[src/rtl/logic_gate_pipe.sv]
// logic_gate_pipe: two-stage, valid/ready flow-controlled bitwise gate unit.
// S1 captures the operands and the function select. S2 holds the result
// and its zero/all-ones/parity flags. The accumulator lets a transaction
// use the previous result as operand A.
module logic_gate_pipe #(
    parameter int unsigned WIDTH = 8
) (
    input  logic             clk,
    input  logic             rst,
    input  logic             in_valid,
    output logic             in_ready,
    input  logic [WIDTH-1:0] in_a,
    input  logic [WIDTH-1:0] in_b,
    input  logic [2:0]       in_op,
    input  logic             in_chain,
    output logic             out_valid,
    input  logic             out_ready,
    output logic [WIDTH-1:0] out_result,
    output logic             out_zero,
    output logic             out_ones,
    output logic             out_parity
);

    localparam int unsigned OP_W = 3;

    typedef enum logic [OP_W-1:0] {
        OP_AND  = 3'd0,
        OP_OR   = 3'd1,
        OP_NAND = 3'd2,
        OP_NOR  = 3'd3,
        OP_XOR  = 3'd4,
        OP_XNOR = 3'd5,
        OP_NOTA = 3'd6,
        OP_NOTB = 3'd7
    } op_e;

    // Operand payload held in stage 1.
    typedef struct packed {
        logic [WIDTH-1:0] a;
        logic [WIDTH-1:0] b;
        op_e              op;
        logic             chain;
    } s1_t;

    s1_t              s1_q;
    logic             s1_valid;
    logic [WIDTH-1:0] acc;

    logic             s2_load;
    logic             s1_load;
    logic             in_fire;
    logic             s1_move;
    logic [WIDTH-1:0] op_a;
    logic [WIDTH-1:0] result_c;

    // Flow control: each stage may load when it is empty or the stage after it frees up.
    always_comb begin
        s2_load  = !out_valid || out_ready;
        s1_load  = !s1_valid || s2_load;
        in_ready = s1_load;
        in_fire  = in_valid && s1_load;
        s1_move  = s1_valid && s2_load;
    end

    // Gate function on the stage-1 operands; chain substitutes the accumulator for A.
    always_comb begin
        op_a     = s1_q.chain ? acc : s1_q.a;
        result_c = '0;
        case (s1_q.op)
            OP_AND:  result_c = op_a & s1_q.b;
            OP_OR:   result_c = op_a | s1_q.b;
            OP_NAND: result_c = ~(op_a & s1_q.b);
            OP_NOR:  result_c = ~(op_a | s1_q.b);
            OP_XOR:  result_c = op_a ^ s1_q.b;
            OP_XNOR: result_c = ~(op_a ^ s1_q.b);
            OP_NOTA: result_c = ~op_a;
            OP_NOTB: result_c = ~s1_q.b;
            default: result_c = '0;
        endcase
    end

    // Stage 1: capture the input on a transfer, empty when it drains with nothing new.
    always_ff @(posedge clk or posedge rst) begin
        if (rst) begin
            s1_valid <= 1'b0;
            s1_q     <= '0;
        end else if (s1_load) begin
            s1_valid <= in_fire;
            if (in_fire) begin
                s1_q.a     <= in_a;
                s1_q.b     <= in_b;
                s1_q.op    <= op_e'(in_op);
                s1_q.chain <= in_chain;
            end
        end
    end

    // Stage 2: register the result and flags when stage 1 moves forward.
    always_ff @(posedge clk or posedge rst) begin
        if (rst) begin
            out_valid  <= 1'b0;
            out_result <= '0;
            out_zero   <= 1'b0;
            out_ones   <= 1'b0;
            out_parity <= 1'b0;
        end else if (s1_move) begin
            out_valid  <= 1'b1;
            out_result <= result_c;
            out_zero   <= ~|result_c;
            out_ones   <= &result_c;
            out_parity <= ^result_c;
        end else if (s2_load) begin
            out_valid  <= 1'b0;
        end
    end

    // Accumulator follows each result as it leaves stage 1, in acceptance order.
    always_ff @(posedge clk or posedge rst) begin
        if (rst) begin
            acc <= '0;
        end else if (s1_move) begin
            acc <= result_c;
        end
    end

endmodule

[config.mk]
export PLATFORM = ihp-sg13g2
export DESIGN_NAME = logic_gate_pipe
export DESIGN_NICKNAME = d
export VERILOG_FILES = /design/src/rtl/logic_gate_pipe.sv
export SDC_FILE = /design/constraint.sdc
export NUM_CORES = 1
export LEC_CHECK = 0
export BUFFER_PORTS_ARGS = -buffer_cell sg13g2_buf_2
export CAP_MARGIN = 20
export CELL_PAD_IN_SITES_DETAIL_PLACEMENT = 1
export CELL_PAD_IN_SITES_GLOBAL_PLACEMENT = 2
export CORE_MARGIN = 24
export CORE_UTILIZATION = 35
export CTS_CLUSTER_SIZE = 5
export DETAILED_ROUTE_END_ITERATION = 8
export GPL_TIMING_DRIVEN = 0
export PLACE_DENSITY_LB_ADDON = 0.05
export REMOVE_ABC_BUFFERS = 1
export SLEW_MARGIN = 20
export SYNTH_ARGS = -nofsm -noshare
export SYNTH_HDL_FRONTEND = slang
export SYNTH_SLANG_ARGS = --single-unit
export TNS_END_PERCENT = 20
[constraint.sdc]
create_clock -name clk -period 1.6 [get_ports clk]
set_input_delay 0.16 -clock clk [delete_from_list [all_inputs] [get_ports clk]]
set_output_delay 0.16 -clock clk [all_outputs]
set_load 0.01 [all_outputs]
# [Word level (Yosys, flattened, before mapping)]
# Index checks and enable logic that the tools add are counted.
# Widths: inputs -> output; s select.
[word_totals] n_memories=0 word_cells=42 reg_bits=33 inputBits=24 out_inout_bits=13 mem_bits_rw=0 romBits=0 latchBits=0
[op_classes] magnitude_cmp=0 n_div=0 shifts=0 mux=4 n_bitwise=8 n_mul=0 add_sub_neg=0 eq_ne=7 n_reduce_logical=13
[op_table] operator="$pmux 8 s8" count=1
[op_table] operator="$not 8->8" count=5
[op_table] operator="$eq 3x3->1 const B" count=4
[op_table] operator="$and 8x8->8" count=1
[op_table] operator="$mux 8" count=1
[op_table] operator="$or 8x8->8" count=1
[op_table] operator="$reduce_and 8->1" count=1
[op_table] operator="$reduce_or 8->1" count=1
[op_table] operator="$reduce_xor 8->1" count=1
[op_table] operator="$xor 8x8->8" count=1
[op_table] operator="$eq 3x2->1 const B" count=2
[op_table] operator="$eq 3x1->1 const B" count=1
[op_table] operator="$logic_not 1->1" count=3
[op_table] operator="$logic_not 3->1" count=1
[op_table] operator="$logic_and 1x1->1" count=2
[op_table] operator="$logic_or 1x1->1" count=2
[op_table] operator="$mux 1" count=2
[op_table] operator="$reduce_and 2->1" count=1
[op_table] operator="$reduce_bool 2->1" count=1

# [Depth between registers and ports, before layout]
# Gate-level depths: netlist (run 1).
[logic_depth] depth_word=6 depth_mapped=10 ltp_nobuf=8

# [Least setup slack after synthesis (run 1)]
# OpenSTA, ideal clock, no wires.
[synth_path] kind="reg-to-reg" from="register s1_q[0] (netlist name)" to="register out_parity" synth_period_minus_slack_ps=1396 n_path_buf=1 path_stages_with_launch=10 arrival_time_ps=1268 path_slack_ps=204 t_required_ps=1472 setup_time_ps=128 path_cell_list="dfrbpq_1 > buf_16 > mux2_2 > mux2_1 > nand4_1 > a21oi_1 > xnor2_1 > xnor2_1 > xnor2_1 > o21ai_1"
[synth_between] elab_chain_cells=5 word_cells_on_any_way=10 classes_between="2 x mux; 7 x bitwise; 1 x reduce/logical"
[synth_lines] item="start, declared" line="45" rtl="s1_t s1_q;"
[synth_lines] item="$mux 8 *" line="67" rtl="op_a = s1_q.chain ? acc : s1_q.a;"
[synth_lines] item="$xor 8x8->8, or another cell as far along" line="74, 75"
[synth_lines] item="$not 8->8, on equally long branches" line="75, 72, 73"
[synth_lines] item="$pmux 8 s8 *" line="69" rtl="case (s1_q.op)"
[synth_lines] item="$reduce_xor 8->1 *" line="111" rtl="out_parity <= ^result_c;"
[synth_lines] item="end signal, assigned" line="111"
[synth_lines] item="end, declared" line="21" rtl="output logic out_parity"
# Mark *: on every way between the ends. The rest lies on a longest branch, timed or not.
# A chain may end at the register's enable or synchronous reset.

# [Final worst setup path (run 1)]
[layout_path] from="register s1_q[1] (netlist name)" to="register out_parity"
[layout_between] elab_chain_cells=3 word_cells_on_any_way=10 classes_between="7 x eq/ne; 1 x mux; 2 x reduce/logical"
[layout_lines] item="$eq 3x3->1, or another cell as far along" line="69"
[layout_lines] item="$pmux 8 s8 *" line="69"
[layout_lines] item="$reduce_xor 8->1 *" line="111"
# Marked as above.

==> impl_metrics.json, run 1 <==
{
  "clk_latency_ns": 0.24,
  "timing.final.ws_setup_ns": 0.0742,
  "tns_ns": 0,
  "relSlewSlack_pct": 88.9,
  "drc_errors": 0,
  "cp_num_buf_inv": 2,
  "rsz0062_at_grt": "yes",
  "cpMaxStageDelayCell": "dfrbpq_2",
  "start_util_pct": 36.4,
  "finish.utilization_pct": 42.6,
  "dr_wl_metal3_um": 4440,
  "layout_commonest_cell": "mux2_1",
  "syn_to_final_growth_pct": 17.1,
  "synth_area_leaders": "dfrbpq_1 38%, mux2_1 21%, mux2_2 4.7%",
  "start_kind": "flip-flop",
  "routed_wl_um": 9970,
  "multiInputGateArea_sq_um": 2320,
  "synth_comb_area_leader": "multiplexers",
  "cpMostUsedCell": "xnor2_1",
  "ir_drop_mv": 4.31,
  "crit_type": "flip-flop to flip-flop",
  "fanout_violations": 0,
  "tap_cells": 0,
  "cts_buffers": 9,
  "crit_path_cell_trace": "buf_8 > buf_8 > or3_2 > mux2_1 > nand4_1 > a21oi_2 > xnor2_1 > xnor2_1 > xnor2_1 > o21ai_1",
  "nFillCells": 806,
  "first_pass_iters": 4,
  "viasPerCell": 6.25,
  "synth_area_sq_um": 4210,
  "clock_path_buffers": 2,
  "synth_cell_types": 30,
  "cts_root_buf": "buf_4",
  "ys_warn_count": 1,
  "cp.arrival_ns": 1.62,
  "antenna_found_initial": 0,
  "synth.avg_cell_area_sq_um": 18.0,
  "rrSetupSlack_ns": 0.07,
  "wl_metal2_um": 5320,
  "die_height_um": 158,
  "synth.area.mux_share_pct": 25.4,
  "antenna_cells": 0,
  "synth_seq_cells": 33,
  "coreArea_sq_um": 11600,
  "vias": 1951,
  "cts_tree": "done",
  "crit_fanout": 8,
  "numPortBuffers": 36,
  "place_congestion": 0.484,
  "worst_pin_slew_ns": 0.279,
  "die-area_sq_um": 24900,
  "grt_pass1_wl_um": 15700,
  "routed-wl-metal4_um": 207,
  "top_layer": "Metal4",
  "endpoint_kind": "flip-flop",
  "ys.flop_type": "dfrbpq_1",
  "cts_sinks": 33,
  "timing.final.crit_share_pct": 95.4,
  "drv_slew": 0,
  "setup_violations": 0,
  "drt_iter0_drc": 85,
  "layout_common_cells": "48 x mux2_1, 42 x buf_2, 29 x dfrbpq_1, 26 x buf_1, 15 x inv_1",
  "wl_per_cell_um": 31.9,
  "fp.dieW_um": 158,
  "synth_compound_area_share_pct": 7.19,
  "synth_top_area_share_pct": 38.4,
  "row_count": 28,
  "hp-class": "input port to flip-flop",
  "dp_slack_ns": -0.535,
  "grt_max_degree": 9,
  "io_pins": 37,
  "overflow": 0,
  "cp_slowest_stage_delay_ns": 0.22,
  "max_freq_mhz": 655,
  "synthCells": 234,
  "grt_use_total_pct": 5.89,
  "synthSimpleGateAreaFrac_pct": 19.4,
  "required_ns": 1.70,
  "yosysSeqAreaShare_pct": 38.4,
  "yosysTopAreaCell": "dfrbpq_1",
  "nNetsFinal": 331,
  "drive_gt1_share_pct": 28.2,
  "drv_cap": 0,
  "skew_ns": 0.00698,
  "fin_crit_ns": 1.53,
  "dp_hpwl_um": 7320,
  "ff_latch_area_sq_um": 1620,
  "drt.antenna.violating_nets": 0,
  "worst_path_dominant_cell_family": "XOR/XNOR gates",
  "clkSlewWorstSetupHoldPaths_ns": 0.05,
  "p_leak_nw": 417,
  "h-tree-depth": 3,
  "hold_viol": 0,
  "power_density_nw_per_um2": 664,
  "grt_pass1_vias": 2217,
  "outcome": "finished clean",
  "yosys.area_share.xor_xnor_pct": 2.41
}
per-stage QoR:
step	hold WS, ns	power (mW)	instance area, sq um	instances
floorplan	0.257	2.33	3980	219
global placement	0.282	2.67	4300	255
detailed placement	0.280	2.71	4490	281
CTS	0.0788	3.27	4830	308
global route	0.0661	3.50	4930	312
finish	0.0901	3.28	4930	312
power by group:
part | switching [mW] | internal [mW]
clock | 0.237 | 0.219
combinational | 0.638 | 0.721
sequential | 0.105 | 1.36
state kept, by name, summed over array words and instances, names as in the netlist:
register	count
s1_q	20
out_zero	1
out_valid	1
out_parity	1
acc	8
out_ones	1
s1_valid	1
final cells by class:
cell class	count	area share, %
inverters	10	1.32
multi-input cells	176	47.0
clock inverters	7	0.773
repair buffers	77	15.3
clock buffers	9	2.65
flip-flops and latches	33	32.9
layer usage:
| metal | up-vias | track usage [%] |
|---|---|---|
| Metal1 | 1023 | - |
| Metal2 | 910 | 14.5 |
| Metal3 | 18 | 9.47 |
| Metal4 | 0 | 0.149 |
| Metal5 | - | 0 |
cell usage after synthesis (2+ instances only):
master,n
mux2_2,10
buf_2,2
xnor2_1,7
a21oi_1,3
buf_1,5
nor2_1,7
dfrbpq_1,33
mux2_1,48
nor4_1,2
or3_1,8
buf_8,4
nor2_2,2
nand4_1,11
nand2_1,12
and2_1,8
nand3_1,7
nand3b_1,12
o21ai_1,11
or2_1,7
buf_4,2
nand2b_1,3
inv_4,2
a21oi_2,6
nor2b_1,3
inv_1,8
a22oi_1,7
logic make-up after synthesis:
logic type      Yosys count
xor+xnor                  7
simple gates             83
mux                      58
compound gates           28
buf+inv                  25
flops                    33
worst paths after layout:
| check | startpoint | to | depth (start not counted) |
|---|---|---|---|
| max in group asynchronous | rst | acc[7] | 4 |
| min reg2reg | out_parity | out_parity | 2 |
| min | in_valid | s1_valid | 2 |
| min in group asynchronous | rst | s1_q[8] | 2 |
| max | s1_q[1] | out_parity | 10 |
| max reg2reg | s1_q[1] | out_parity | 10 |
repair_timing:
item / in CTS / in global routing
pin swaps: 1 / 10
endpoints found under the setup margin: 11 / 3
hold buffers: 0 / 0
resized for setup: 21 / 8
setup buffers: 13 / 4
Note: power is estimated with default switching activity, not from simulation.
==> run 2, diff against run 1 <==
- GPL_TIMING_DRIVEN: 0 -> default
==> run 2 against run 1 <==
Power decreased by 2.1%. Sequential cell count stayed put. Wire length is 8.8% lower. Largest cell class unchanged. Highest routed layer unchanged. Utilization decreased by 0.83 points.
==> impl_metrics.json, run 2 (synthesis results as in run 1) <==
{
  "clock_path_buffers": 2,
  "layout_common_cells": "48 x mux2_1, 48 x buf_2, 31 x dfrbpq_1, 20 x buf_1, 15 x inv_1",
  "power_density_nw_per_um2": 663,
  "p_total_mw": 3.21,
  "overflow": 0,
  "drt_iter0_drc": 96,
  "cp_slowest_stage_delay_ns": 0.22,
  "endpoint_kind": "flip-flop",
  "tns_ns": 0,
  "wl_per_cell_um": 29.5,
  "drc_errors": 0,
  "relSlewSlack_pct": 89.6,
  "cpMostUsedCell": "o21ai_1",
  "row_count": 28,
  "wl_metal2_um": 4570,
  "antenna_cells": 0,
  "die_height_um": 158,
  "fin_crit_ns": 1.47,
  "vias": 1883,
  "start_kind": "flip-flop",
  "grt_max_degree": 9,
  "drv_cap": 0,
  "fp.dieW_um": 158,
  "largestRegisters": "s1_q x20, acc x8",
  "dr_wl_metal3_um": 4440,
  "worst_path_dominant_cell_family": "multiplexers",
  "top_layer": "Metal4",
  "p_leak_nw": 425,
  "grt_use_total_pct": 5.21,
  "clk_latency_ns": 0.23,
  "viasPerCell": 6.11,
  "layout.cells.non_filler": 308,
  "drt.antenna.violating_nets": 0,
  "rsz0062_at_grt": "yes",
  "clkSlewWorstSetupHoldPaths_ns": 0.04,
  "coreArea_sq_um": 11600,
  "hold_viol": 0,
  "setup_violations": 0,
  "hp-class": "input port to flip-flop",
  "numPortBuffers": 36,
  "nFillCells": 805,
  "cts_buffers": 9,
  "place_congestion": 0.482,
  "antenna_found_initial": 0,
  "timing.final.crit_share_pct": 91.8,
  "routed-wl-metal4_um": 70,
  "cts_sinks": 33,
  "whs_ns": 0.0946,
  "routed_wl_um": 9090,
  "cts_root_buf": "buf_4",
  "place_inst": 291,
  "io_pins": 37,
  "outcome": "finished clean",
  "drive_gt1_share_pct": 27.9,
  "fanout_violations": 0,
  "worst_pin_slew_ns": 0.261,
  "tap_cells": 0,
  "largest_reg_flops": 20,
  "crit_type": "flip-flop to flip-flop",
  "h-tree-depth": 3,
  "crit_path_cell_trace": "buf_8 > mux2_2 > mux2_1 > o21ai_1 > a21oi_2 > buf_1 > nor4_1 > nand2_1 > o21ai_1",
  "cpMaxStageDelayCell": "mux2_2",
  "crit_fanout": 7,
  "cts_hold_buf": 0,
  "die-area_sq_um": 24900,
  "drv_slew": 0,
  "dp_hpwl_um": 7000,
  "syn_to_final_growth_pct": 14.8,
  "cts_tree": "done",
  "cp.arrival_ns": 1.56,
  "required_ns": 1.69,
  "ff_latch_area_sq_um": 1620,
  "multiInputGateArea_sq_um": 2310,
  "nNetsFinal": 327,
  "grt_pass1_wl_um": 14100,
  "first_pass_iters": 4,
  "max_freq_mhz": 681,
  "start_util_pct": 36.4,
  "skew_ns": 0.0107,
  "ir_drop_mv": 5.83,
  "grt_pass1_vias": 2102,
  "cp_num_buf_inv": 2,
  "largest_register": "s1_q"
}
## run 2: stage by stage
step                      area (sq um)  setup slack (ns)  utilization (%)
after floorplan                   3980           0.00710                -
after global placement            4630            0.0619             39.9
after detailed placement          4630            0.0485             39.9
after CTS                         4800            0.0306             41.4
after global routing              4840          -0.00302             41.7
final                             4840             0.131             41.7
## run 2: power by group
group	switching, mW	internal (mW)
combinational	0.600	0.695
clock	0.231	0.219
sequential	0.106	1.35
## run 2: layout make-up
type / instances / share of cell area (%)
Multi-Input combinational cell: 176 / 47.8
Sequential cell: 33 / 33.5
Timing Repair Buffer: 73 / 13.9
Clock buffer: 9 / 2.70
Inverter: 10 / 1.35
Clock inverter: 7 / 0.788
## run 2: what timing repair did
| item | 4_1_cts | 5_1_grt |
|---|---|---|
| resized for setup | 0 | 8 |
| setup endpoints to repair | 0 | 3 |
| endpoints found under the hold margin | 0 | 0 |
| setup buffers | 0 | 1 |
## run 2: worst register-to-register path, stage by stage (launching register included)
cell	delay [ns]
dfrbpq_2	0.21
buf_8	0.09
mux2_2	0.22
mux2_1	0.14
o21ai_1	0.11
a21oi_2	0.10
buf_1	0.10
nor4_1	0.15
nand2_1	0.09
o21ai_1	0.11
## run 2: worst paths after layout
check	slack, ns	from	cells after the start	to
max in group asynchronous	0.93	rst	4	acc[4]
worst max register to register	0.13	s1_q[0]	9	out_zero
worst min-delay path	0.09	in_valid	2	s1_valid
worst max-delay path	0.13	s1_q[0]	9	out_zero
min in group asynchronous	0.22	rst	2	out_zero
worst min register to register	0.30	s1_valid	1	out_valid
## run 2: per-layer routing
| layer | vias to the layer above | track usage, % |
|---|---|---|
| Metal1 | 1008 | - |
| Metal2 | 863 | 11.9 |
| Metal3 | 12 | 9.25 |
| Metal4 | 0 | 0 |
| Metal5 | - | 0 |
==> run 3, diff against run 2 <==
- CORE_MARGIN: 24 -> default
- CORE_UTILIZATION: 35 -> 40
==> run 3 against run 2 <==
First-iteration DRC count up 31%. Sequential share of layout area down 0.59 points. Largest power group unchanged. Cell area up 1.8%. Critical path depth unchanged. Sequential power about the same. Non-clock buffer count up 11. Global-route usage up 1.6 points. Power up 1.7%. Register-to-register slack worse by 0.10 ns. Clock power down 2%. Wire length up 2.2%. Clock-buffer cell count unchanged.
==> impl_metrics.json, run 3 (synthesis results as in run 1) <==
{
  "endpoint_kind": "flip-flop",
  "power_frac_clock_pct": 13.5,
  "place_congestion": 0.502,
  "cts_tree": "done",
  "layout_commonest_cell": "mux2_1",
  "drv_cap": 0,
  "p_leak_nw": 323,
  "wl_per_cell_um": 29.1,
  "cp.arrival_ns": 1.66,
  "grt_pass1_vias": 2113,
  "drc_errors": 0,
  "layout_common_cells": "48 x mux2_1, 44 x buf_2, 35 x buf_1, 31 x dfrbpq_1, 15 x inv_1",
  "relSlewSlack_pct": 86.7,
  "p_sw_share_pct": 29.6,
  "hold_path_end": "s1_valid",
  "grt_pass1_wl_um": 14500,
  "ir_drop_mv": 3.79,
  "crit-reg2reg-launch": "s1_q[0]",
  "cp-startpoint": "s1_q[0]",
  "largest_register": "s1_q",
  "seqPwrFrac_pct": 45.3,
  "crit_fanout": 8,
  "hold_viol": 0,
  "required_ns": 1.69,
  "setup_violations": 0,
  "whs_ns": 0.0952,
  "dp_hpwl_um": 6820,
  "cts_root_buf": "buf_4",
  "drt_iter0_drc": 126,
  "routed_wl_um": 9280,
  "min_from": "in_valid",
  "fp.dieW_um": 138,
  "largestRegisters": "s1_q x20, acc x8",
  "worst_r2r_endpoint": "out_zero",
  "row_count": 26,
  "cts_sinks": 33,
  "fanout_violations": 0,
  "clock_path_buffers": 2,
  "grt_use_total_pct": 6.80,
  "skew_ns": 0.00772,
  "power_density_nw_per_um2": 663,
  "rsz0062_at_grt": "yes",
  "internal-power_mw": 2.30,
  "first_pass_iters": 4,
  "overflow": 0,
  "numPortBuffers": 36,
  "io_pins": 37,
  "crit_type": "flip-flop to flip-flop",
  "outcome": "finished clean",
  "fin_crit_ns": 1.57,
  "place_inst": 288,
  "grt_max_degree": 9,
  "syn_to_final_growth_pct": 16.8,
  "layout.cells.non_filler": 319,
  "start_kind": "flip-flop",
  "max_freq_mhz": 637,
  "vias": 1994,
  "viasPerCell": 6.25,
  "nNetsFinal": 338,
  "die_height_um": 138,
  "tap_cells": 0,
  "reg2reg_depth": 9,
  "start_util_pct": 41.9,
  "rrSetupSlack_ns": 0.03,
  "power.switching_mw": 0.964,
  "die-area_sq_um": 18900,
  "clkSlewWorstSetupHoldPaths_ns": 0.04,
  "whs_path_depth": 2,
  "drv_slew": 0,
  "timing.final.crit_share_pct": 98.2,
  "drt.antenna.violating_nets": 0,
  "cts_hold_buf": 0,
  "cts_buffers": 9,
  "hp-class": "input port to flip-flop",
  "largest_reg_flops": 20,
  "coreArea_sq_um": 10000,
  "h-tree-depth": 3,
  "worst_pin_slew_ns": 0.333,
  "antenna_cells": 0,
  "combinationalPowerShare_pct": 41.2,
  "drive_gt1_share_pct": 25.7,
  "clk_latency_ns": 0.23,
  "antenna_found_initial": 0
}
-- run 3: final cells by class --
type,count,area [sq um]
multi-input combinational,176,2310
sequential,33,1620
inverter,10,65.3
clock inverter,7,38.1
fill,678,5130
clock buffer,9,131
timing repair buffer,84,762
-- run 3: worst max-delay path, stage by stage, from the launching register on --
cell	delay [ns]
dfrbpq_2	0.26
buf_1	0.10
mux2_2	0.22
mux2_1	0.14
o21ai_1	0.12
a21oi_2	0.12
buf_2	0.11
nor4_1	0.17
nand2_1	0.09
o21ai_1	0.10
-- run 3: timing repair --
item	4_1_cts	5_1_grt
gates cloned	0	0
resized for setup	1	8
pin swaps	0	4
endpoints found under the setup margin	3	3
endpoints found under the hold margin	0	0
setup buffers	6	9
-- run 3: metal layers --
metal   global-route usage (%)  vias to the layer above  wire length (um)
Metal5                       0                        -                 0
Metal4                       0                        0               109
Metal3                    10.9                       28              4200
Metal2                    17.0                      933              4970
Metal1                       -                     1033                 -
-- run 3: worst max-delay path by stage --
stage                     slack [ns]  depth (start not counted)          to
final                           0.03                          9    out_zero
after global routing           -0.08                          9    out_ones
after CTS                     0.0009                         10  out_parity
after detailed placement       -0.06                          9  out_parity
after global placement        -0.003                          9  out_parity
after floorplan                0.007                          8  out_parity
-- run 3: power by group through the flow --
stage | logic [mW] | clock network, mW | registers, mW
after floorplan | 0.835 | 0 | 1.50
after global placement | 1.23 | 0 | 1.48
after detailed placement | 1.25 | 0 | 1.49
after CTS | 1.28 | 0.454 | 1.48
after global routing | 1.47 | 0.495 | 1.50
final | 1.34 | 0.440 | 1.48
-- run 3: through the flow --
step	total power [mW]	area (sq um)	setup slack, ns	setup TNS, ns	utilization, %
6_report	3.26	4920	0.0294	0	49.0
5_1_grt	3.47	4920	-0.0843	-0.239	49.0
4_1_cts	3.22	4800	0.000896	0	47.8
3_5_place_dp	2.74	4590	-0.0612	-0.0991	45.7
3_3_place_gp	2.71	4590	-0.00258	-0.00258	45.7
2_1_floorplan	2.33	3980	0.00710	0	-
